File: src/rtl/instr_pkg.sv
// rtl/instr_pkg.sv - shared types and layout constants for the instruction packer
package instr_pkg;

    localparam int IR_W    = 4;
    localparam int OP_W    = 8;
    localparam int ADDR_W  = 20;
    localparam int HALF_W  = 32;
    localparam int WORD_W  = 64;

    localparam int NAT_HALF_W     = 32;
    localparam int BESM_HALF_W    = 24;
    localparam int NAT_LEFT_LSB   = 32;
    localparam int BESM_LEFT_LSB  = 24;
    localparam int BESM_LONG_OP_W   = 4;
    localparam int BESM_LONG_ADDR_W = 15;
    localparam int BESM_SHORT_OP_W  = 7;
    localparam int BESM_SHORT_ADDR_W = 12;

    typedef struct packed {
        logic [IR_W-1:0]   ir;
        logic [OP_W-1:0]   op;
        logic              extop;
        logic [ADDR_W-1:0] addr;
    } instr_fields_t;

    typedef enum logic [1:0] {
        ST_EMPTY = 2'd0,
        ST_HALF  = 2'd1,
        ST_FULL  = 2'd2
    } packer_state_e;

    // BESM-6 words use only the low 48 bits; the top 16 stay zero.
    function automatic logic [WORD_W-1:0] pack_word(
        input logic              besm,
        input logic [HALF_W-1:0] left,
        input logic [HALF_W-1:0] right
    );
        if (besm) begin
            return {16'h0000, left[BESM_HALF_W-1:0], right[BESM_HALF_W-1:0]};
        end
        return {left, right};
    endfunction

endpackage

File: src/rtl/instr_half_encode.sv
// rtl/instr_half_encode.sv - packs one instruction's fields into a half-word
module instr_half_encode
    import instr_pkg::*;
(
    input  instr_fields_t      fields,
    input  logic               pe,
    output logic [HALF_W-1:0]  half,
    output logic               overflow
);

    always_comb begin
        half     = '0;
        overflow = 1'b0;
        if (!pe) begin
            half = {fields.ir, fields.op, fields.addr};
        end else if (fields.extop) begin
            half[BESM_HALF_W-1:0] = {fields.ir, 1'b1,
                                     fields.op[BESM_LONG_OP_W-1:0],
                                     fields.addr[BESM_LONG_ADDR_W-1:0]};
            overflow = (|fields.op[OP_W-1:BESM_LONG_OP_W])
                     | (|fields.addr[ADDR_W-1:BESM_LONG_ADDR_W]);
        end else begin
            half[BESM_HALF_W-1:0] = {fields.ir, 1'b0,
                                     fields.op[BESM_SHORT_OP_W-1:0],
                                     fields.addr[BESM_SHORT_ADDR_W-1:0]};
            overflow = fields.op[OP_W-1]
                     | (|fields.addr[ADDR_W-1:BESM_SHORT_ADDR_W]);
        end
    end

endmodule

File: src/rtl/instr_packer.sv
// rtl/instr_packer.sv - packs two instruction halves into a 64-bit word with valid/ready on both sides
module instr_packer
    import instr_pkg::*;
#(
    parameter logic [31:0] NOP_NATIVE = 32'h0000_0000,
    parameter logic [23:0] NOP_BESM   = 24'h000000
) (
    input  logic              clk,
    input  logic              reset,
    input  logic              pe,
    input  logic              in_valid,
    output logic              in_ready,
    input  logic [IR_W-1:0]   ir,
    input  logic [OP_W-1:0]   op,
    input  logic              extop,
    input  logic [ADDR_W-1:0] addr,
    input  logic              tkk,
    input  logic              flush,
    output logic              word_valid,
    input  logic              word_ready,
    output logic [WORD_W-1:0] word,
    output logic              err
);

    packer_state_e      state_q, state_d;
    logic [WORD_W-1:0]  word_q, word_d;
    logic               pe_q, pe_d;
    logic               err_q, err_d;

    logic               accept;
    logic               emit;
    logic               start_word;
    logic               cur_pe;
    logic [HALF_W-1:0]  enc_half;
    logic               enc_overflow;
    logic [HALF_W-1:0]  nop_half;
    logic [HALF_W-1:0]  held_left;
    instr_fields_t      fields;

    assign word_valid = (state_q == ST_FULL);
    assign in_ready   = (state_q != ST_FULL) | word_ready;
    assign accept     = in_valid & in_ready;
    assign emit       = word_valid & word_ready;
    assign start_word = accept & (state_q != ST_HALF);
    assign word       = word_q;
    assign err        = err_q;

    // A word in progress keeps the mode it started with; a new word takes pe live.
    assign cur_pe    = (state_q == ST_HALF) ? pe_q : pe;
    assign nop_half  = cur_pe ? {8'h00, NOP_BESM} : NOP_NATIVE;
    assign held_left = pe_q ? {8'h00, word_q[BESM_LEFT_LSB +: BESM_HALF_W]}
                            : word_q[NAT_LEFT_LSB +: NAT_HALF_W];

    always_comb begin
        fields       = '0;
        fields.ir    = ir;
        fields.op    = op;
        fields.extop = extop;
        fields.addr  = addr;
    end

    instr_half_encode u_half_encode (
        .fields   (fields),
        .pe       (cur_pe),
        .half     (enc_half),
        .overflow (enc_overflow)
    );

    always_comb begin
        state_d = state_q;
        word_d  = word_q;
        pe_d    = pe_q;
        err_d   = accept & enc_overflow;

        unique case (state_q)
            ST_EMPTY: ;
            ST_HALF: begin
                if (accept) begin
                    word_d  = pack_word(pe_q, held_left, enc_half);
                    state_d = ST_FULL;
                end else if (flush) begin
                    word_d  = pack_word(pe_q, held_left, nop_half);
                    state_d = ST_FULL;
                end
            end
            ST_FULL: begin
                if (emit) begin
                    state_d = ST_EMPTY;
                end
            end
            default: state_d = ST_EMPTY;
        endcase

        if (start_word) begin
            pe_d = pe;
            if (tkk) begin
                word_d  = pack_word(pe, nop_half, enc_half);
                state_d = ST_FULL;
            end else begin
                word_d  = pack_word(pe, enc_half, '0);
                state_d = ST_HALF;
            end
        end
    end

    always_ff @(posedge clk) begin
        if (reset) begin
            state_q <= ST_EMPTY;
            word_q  <= '0;
            pe_q    <= 1'b0;
            err_q   <= 1'b0;
        end else begin
            state_q <= state_d;
            word_q  <= word_d;
            pe_q    <= pe_d;
            err_q   <= err_d;
        end
    end

endmodule

File: config.mk
export PLATFORM = ihp-sg13g2
export DESIGN_NAME = instr_packer
export DESIGN_NICKNAME = d
export VERILOG_FILES = /design/src/rtl/instr_pkg.sv /design/src/rtl/instr_half_encode.sv /design/src/rtl/instr_packer.sv
export SDC_FILE = /design/constraint.sdc
export NUM_CORES = 1
export LEC_CHECK = 0
export ABC_AREA = 1
export BUFFER_PORTS_ARGS = -buffer_cell sg13g2_buf_1
export CAP_MARGIN = 20
export CORE_MARGIN = 24
export CORE_UTILIZATION = 55
export CTS_BUF_LIST = sg13g2_buf_8
export CTS_CLUSTER_SIZE = 4
export DETAILED_ROUTE_END_ITERATION = 16
export GPL_TIMING_DRIVEN = 1
export PLACE_DENSITY = 0.85
export SYNTH_ARGS = -nofsm -noshare
export SYNTH_HDL_FRONTEND = slang
export SYNTH_SLANG_ARGS = --single-unit
File: constraint.sdc
create_clock -name clk -period 1.48 [get_ports clk]
set_input_delay 0.074 -clock clk [delete_from_list [all_inputs] [get_ports clk]]
set_output_delay 0.074 -clock clk [all_outputs]
set_load 0.005 [all_outputs]
==> results of run 1 <==
[through the flow]
step / utilization [%] / instances / hold slack [ps] / worst slack, ps
6_report: 72.1 / 674 / 67.9 / 157
5_1_grt: 72.1 / 674 / 68.9 / 48.0
4_1_cts: 72.1 / 674 / 50.3 / 166
3_5_place_dp: 68.1 / 645 / 292 / 189
3_3_place_gp: 68.1 / 645 / 288 / 254
2_1_floorplan: - / 523 / 188 / 434
[worst max path at each step]
| stage | start | endpoint | slack [ps] | cells after the start |
|---|---|---|---|---|
| CTS | state_q[0] | word[55] | 170 | 8 |
| global placement | state_q[0] | word[49] | 250 | 7 |
| finish | state_q[0] | word[50] | 160 | 7 |
| detailed placement | state_q[0] | word[55] | 190 | 8 |
| global route | state_q[0] | word[49] | 50 | 7 |
| floorplan | state_q[0] | word[44] | 430 | 7 |
[report_power, final]
group          internal [mW]  switching, mW
clock                  0.858          0.533
sequential              2.61         0.0360
combinational          0.153          0.320
total                   3.62          0.889
[cells in the final DEF, fill, tap and decap left out, drive strengths merged, types with 9 or more instances in the layout]
cell type and n:
nor2b 16, tiehi 68, a22oi 22, a21oi 55, o21ai 26, buf 165
nand2 132, dfrbpq 68, nand4 9, nand3 12, inv 41, nor2 54
[cells by family (layout without fill, tap and decap cells)]
kind of cell,Yosys count,count (layout),share of synthesized area (%)
and+or+nand+nor,229,229,27.6
AOI/OAI and AO/OA,103,103,14.9
DFF,68,68,50.9
buffers and inverters,55,206,6.46
other,1,68,0.111
[state kept, by name, indices dropped and copies added, names as in the netlist]
| signal | cells |
|---|---|
| pe_q | 1 |
| err | 1 |
| word | 64 |
| state_q | 2 |
[layout make-up]
class / count / share of cell area, %
Sequential cell: 68 / 40.0
Multi-Input combinational cell: 332 / 33.4
Timing Repair Buffer: 148 / 12.9
Tie cell: 68 / 5.93
Clock buffer: 17 / 4.82
Inverter: 29 / 2.05
Clock inverter: 12 / 0.785
[worst min-delay path: cells and delay by family]
family / cells / cell delay, ps
AO/OA/AOI/OAI: 1 / 60
buffers and inverters: 1 / 80
AND/OR/NAND/NOR: 1 / 40
[per-layer routing]
metal / vias up / global-route usage (%) / wire (µm)
Metal5: - / 0 / 0
Metal4: 0 / 0.168 / 754
Metal3: 96 / 13.6 / 6880
Metal2: 1660 / 23.5 / 8300
Metal1: 1914 / - / -
==> results.sh, run 1 <==
export IMPL_crit_path_cell_trace="nor3_2, nor2_2, nand2_2, nor2_2, buf_1, nand2_1, a21oi_1"
export IMPL_cts_tree="done"
export IMPL_worst_pin_slew_ps=345
export IMPL_synthCells=456
export IMPL_power_total_mw=4.51
export IMPL_die_h_um=157
export IMPL_ys_flop_type="dfrbpq_1"
export IMPL_max_cap_viol_count=0
export IMPL_hp_start="tkk"
export IMPL_synth_area_leaders="dfrbpq_1 (51%), nand2_1 (14%), a21oi_1 (7.6%)"
export IMPL_start_util_pct=56.7
export IMPL_fill_cells=582
export IMPL_drt_wl_total_mm=15.9
export IMPL_setup_viol=0
export IMPL_overflow=0
export IMPL_htreeDepth=4
export IMPL_grt_max_degree=17
export IMPL_fanout_violations=1
export IMPL_yosysMostFrequentCell="nand2_1"
export IMPL_layout_nets=704
export IMPL_via_per_inst=5.45
export IMPL_tapCellCount=0
export IMPL_numCtsBuffers=17
export IMPL_finClkSkew_ps=7.26
export IMPL_hold_end="state_q[1]"
export IMPL_cp_buffers_inverters=1
export IMPL_fin_crit_ps=1320
export IMPL_regArea_um2=3330
export IMPL_grtUsageTotal_pct=9.05
export IMPL_p_per_area_nw_per_um2=542
export IMPL_dp_hpwl_mm=13.3
export IMPL_area_growth_pct=27.1
export IMPL_synth_largest_area_cell="dfrbpq_1"
export IMPL_crit_slowest_cell="dfrbpq_1"
export IMPL_syn_area_per_cell_um2=14.3
export IMPL_drv_slew=0
export IMPL_timing_rr_start="state_q[0]"
export IMPL_rows=28
export IMPL_multiInputGateArea_um2=2780
export IMPL_yosysTopAreaCellShare_pct=50.9
export IMPL_cts_sinks=68
export IMPL_detail_route_antenna_nets=0
export IMPL_clock_fmax_mhz=756
export IMPL_cts_root_buffer="buf_8"
export IMPL_postCtsSetupBuffers=0
export IMPL_cts_buffer_depth=2
export IMPL_reg2regPathDepth=7
export IMPL_clk_pin_slew_worst_paths_ps=30
export IMPL_grt_pass1_wl_mm=24.3
export IMPL_reg2reg_setup_slack_ps=160
export IMPL_critPathKind="reg -> reg"
export IMPL_die_area_um2=24700
export IMPL_grt_setup_unrepaired="no"
export IMPL_ys_warn_count=1
export IMPL_gp_congestion=0.528
export IMPL_cp_end_kind="flip-flop"
export IMPL_cts_resized=0
export IMPL_min_period_over_period_pct=89.4
export IMPL_clock_latency_ps=230
export IMPL_cp_required_ps=1580
export IMPL_num_antenna_cells=0
export IMPL_final_area_um2=8320
export IMPL_p_leak_nw=235
export IMPL_synth_area_um2=6540
export IMPL_first_global_vias=3597
export IMPL_post_drt_wl_per_cell_um=23.6
export IMPL_synth_distinct_cells=23
export IMPL_max_vdd_ir_drop_mv=5.72
export IMPL_start_kind="flip-flop"
export IMPL_pin_count=107
export IMPL_crit_top_cell="nor2_2"
export IMPL_status="finished, violations left"
export IMPL_drtIter0Drc=325
export IMPL_final_hold_viol_count=0
export IMPL_violations="max-fanout violations"
export IMPL_cp_max_fo=8
export IMPL_tns_ps=0
export IMPL_hold_path_class="in -> reg"
export IMPL_coreArea_um2=11500
export IMPL_num_vias=3670
export IMPL_place_area_um2=7850
export IMPL_die_width_um=157
export IMPL_antenna_found_initial=0
export IMPL_timing_rr_end="word[50]"
export IMPL_cpLargestDelayFamily="simple AND/OR/NAND/NOR gates"
export IMPL_dr_pass1_iters=4
export IMPL_slew_limit_headroom_pct=86.2
export IMPL_yosysSeqAreaShare_pct=50.9
export IMPL_hold_buffers=0
export IMPL_route_detailed_drc=0
export IMPL_netlist_top_cells_count="nand2_1 (126), dfrbpq_1 (68), a21oi_1 (55)"
export IMPL_io_buffers=106
export IMPL_arrival_ps=1420
export IMPL_slowest_delay_ps=240
export IMPL_hold_depth=3
export IMPL_drive_gt1_share_pct=5.04
export IMPL_ys_ff_latch=68
No activity file was read; power rests on OpenSTA's default activity.
==> run 2: changes to the inputs <==
Settings changed: ABC_AREA 1 to not set, CORE_UTILIZATION 55 to 53, PLACE_DENSITY 0.85 to 0.84.
==> results.sh, run 2 <==
export IMPL_clk_pin_slew_worst_paths_ps=30
export IMPL_cp_end_kind="flip-flop"
export IMPL_grtUsageTotal_pct=8.83
export IMPL_antenna_found_initial=0
export IMPL_arrival_ps=1490
export IMPL_die_h_um=153
export IMPL_drv_slew=0
export IMPL_htreeDepth=4
export IMPL_grt_setup_unrepaired="no"
export IMPL_cp_max_fo=8
export IMPL_route_detailed_drc=0
export IMPL_yosysTopAreaCellShare_pct=56.8
export IMPL_cts_sinks=68
export IMPL_violations="max-fanout violations"
export IMPL_layout_nets=562
export IMPL_drive_gt1_share_pct=5.26
export IMPL_detail_route_antenna_nets=0
export IMPL_grt_max_degree=17
export IMPL_first_global_vias=3125
export IMPL_netlist_top_cells_count="dfrbpq_1 (68), a22oi_1 (61), nor2_1 (51)"
export IMPL_fin_cells=532
export IMPL_gp_congestion=0.558
export IMPL_final_area_um2=7580
export IMPL_fanout_violations=1
export IMPL_placed_cells=500
export IMPL_place_area_um2=7090
export IMPL_synth_xor_area_share_pct=0
export IMPL_critPathKind="reg -> reg"
export IMPL_wl_metal3_mm=6.76
export IMPL_reg2reg_setup_slack_ps=80
export IMPL_finClkSkew_ps=1.74
export IMPL_synth_largest_area_cell="dfrbpq_1"
export IMPL_setup_viol=0
export IMPL_fin_crit_ps=1400
export IMPL_min_period_over_period_pct=94.5
export IMPL_ys_warn_count=1
export IMPL_status="finished, violations left"
export IMPL_ys_ff_latch=68
export IMPL_synth_distinct_cells=31
export IMPL_worst_pin_slew_ps=264
export IMPL_cp_required_ps=1570
export IMPL_max_cap_viol_count=0
export IMPL_yosysSeqAreaShare_pct=56.8
export IMPL_yosysMostFrequentCell="dfrbpq_1"
export IMPL_max_vdd_ir_drop_mv=5.90
export IMPL_largest_reg_flops=64
export IMPL_route_metal4_wl_um=996
export IMPL_layout_commonest_cell="buf_1"
export IMPL_drtIter0Drc=198
export IMPL_clock_fmax_mhz=715
export IMPL_grt_pass1_wl_mm=22.5
export IMPL_yosys_area_share_simple_pct=16.2
export IMPL_dp_hpwl_mm=12.7
export IMPL_synth_compound_area_share_pct=15.7
export IMPL_cts_root_buffer="buf_8"
export IMPL_coreArea_um2=10700
export IMPL_final_hold_viol_count=0
export IMPL_num_vias=3085
export IMPL_die_width_um=153
export IMPL_start_util_pct=54.7
export IMPL_cts_tree="done"
export IMPL_p_leak_nw=239
export IMPL_drt_wl_total_mm=15.5
export IMPL_whs_ps=70.7
export IMPL_overflow=0
export IMPL_via_per_inst=5.80
export IMPL_cts_buffer_depth=2
export IMPL_rows=27
export IMPL_num_antenna_cells=0
export IMPL_post_drt_wl_per_cell_um=29.1
export IMPL_area_growth_pct=29.2
export IMPL_synthCells=320
export IMPL_numCtsBuffers=17
export IMPL_synth_area_um2=5870
export IMPL_synth_comb_area_leader="simple AND/OR/NAND/NOR gates"
export IMPL_clock_latency_ps=220
export IMPL_synthMuxAreaShare_pct=5.57
export IMPL_layout_common_cells="buf_1 (139), dfrbpq_1 (68), tiehi (68), a22oi_1 (61), nor2_1 (51)"
export IMPL_dr_pass1_iters=4
export IMPL_die_area_um2=23500
export IMPL_start_kind="flip-flop"
export IMPL_pin_count=107
export IMPL_wl_metal2_mm=7.64
export IMPL_tapCellCount=0
export IMPL_io_buffers=106
export IMPL_p_per_area_nw_per_um2=577
export IMPL_synth_area_leaders="dfrbpq_1 (57%), a22oi_1 (11%), nor2_1 (6.3%)"
export IMPL_hold_path_class="in -> reg"
export IMPL_slew_limit_headroom_pct=89.5
export IMPL_ys_flop_type="dfrbpq_1"
export IMPL_syn_area_per_cell_um2=18.3
export IMPL_tns_ps=0
run 2: cell types whose count changed after synthesis, moves of 4 or more:
cell,previous run,this run
nand3_1,12,2
nand4_1,9,0
a221oi_1,0,5
inv_1,24,10
nor2b_1,16,5
o21ai_1,26,14
a21oi_1,55,5
and4_1,0,5
nand2_1,126,24
nand2_2,6,2
a22oi_1,22,61
mux2_1,0,18
run 2: logic make-up after synthesis:
kind of cell	count (synthesis)
AOI/OAI and AO/OA	86
buffers and inverters	36
other	1
DFF	68
and+or+nand+nor	111
muxes	18
run 2: layout make-up:
class | count | area, µm²
timing repair buffer | 141 | 1030
clock inverter | 12 | 65.3
sequential | 68 | 3330
clock buffer | 17 | 401
tie | 68 | 494
multi-input combinational | 215 | 2200
fill | 488 | 3150
inverter | 11 | 61.7
run 2: critical path, cell delays in order, from the launching register on:
cell      delay [ps]
dfrbpq_1         210
buf_1            140
o21ai_1          120
a21o_1           150
buf_1            200
buf_1            230
a22oi_1          130
nor2_1            90
run 2: layer usage:
metal	vias to the layer above	GRT usage, %	part of all wire, %
Metal1	1548	-	-
Metal2	1386	22.3	49
Metal3	143	13.5	44
Metal4	8	0.576	6.4
Metal5	-	0	0.36
run 2: repair_timing:
| item | CTS | global route |
|---|---|---|
| setup endpoints to repair | 0 | 8 |
| hold buffers | 0 | 0 |
| setup buffers | 0 | 3 |
| resized for setup | 0 | 2 |
run 2: stage by stage:
stage / setup slack [ps] / power [mW] / utilization (%)
floorplan: 418 / 2.85 / -
global placement: 164 / 2.99 / 66.1
detailed placement: 125 / 3.00 / 66.1
CTS: 92.4 / 4.38 / 70.4
global route: 28.3 / 4.50 / 70.7
finish: 82.0 / 4.38 / 70.7
run 2: path summary, 6_finish.rpt:
kind | from | depth (start not counted) | to
worst max-delay path | state_q[0] | 7 | word[20]
worst min-delay path | addr[7] | 3 | word[39]
worst max register to register | state_q[0] | 7 | word[20]
worst min register to register | word[38] | 2 | word[38]
run 2: power by group:
| part | total, mW | switching, mW | internal (mW) |
|---|---|---|---|
| clock network | 1.39 | 0.529 | 0.859 |
| registers | 2.62 | 0.0278 | 2.59 |
| logic | 0.369 | 0.233 | 0.135 |
| total | 4.38 | 0.790 | 3.59 |
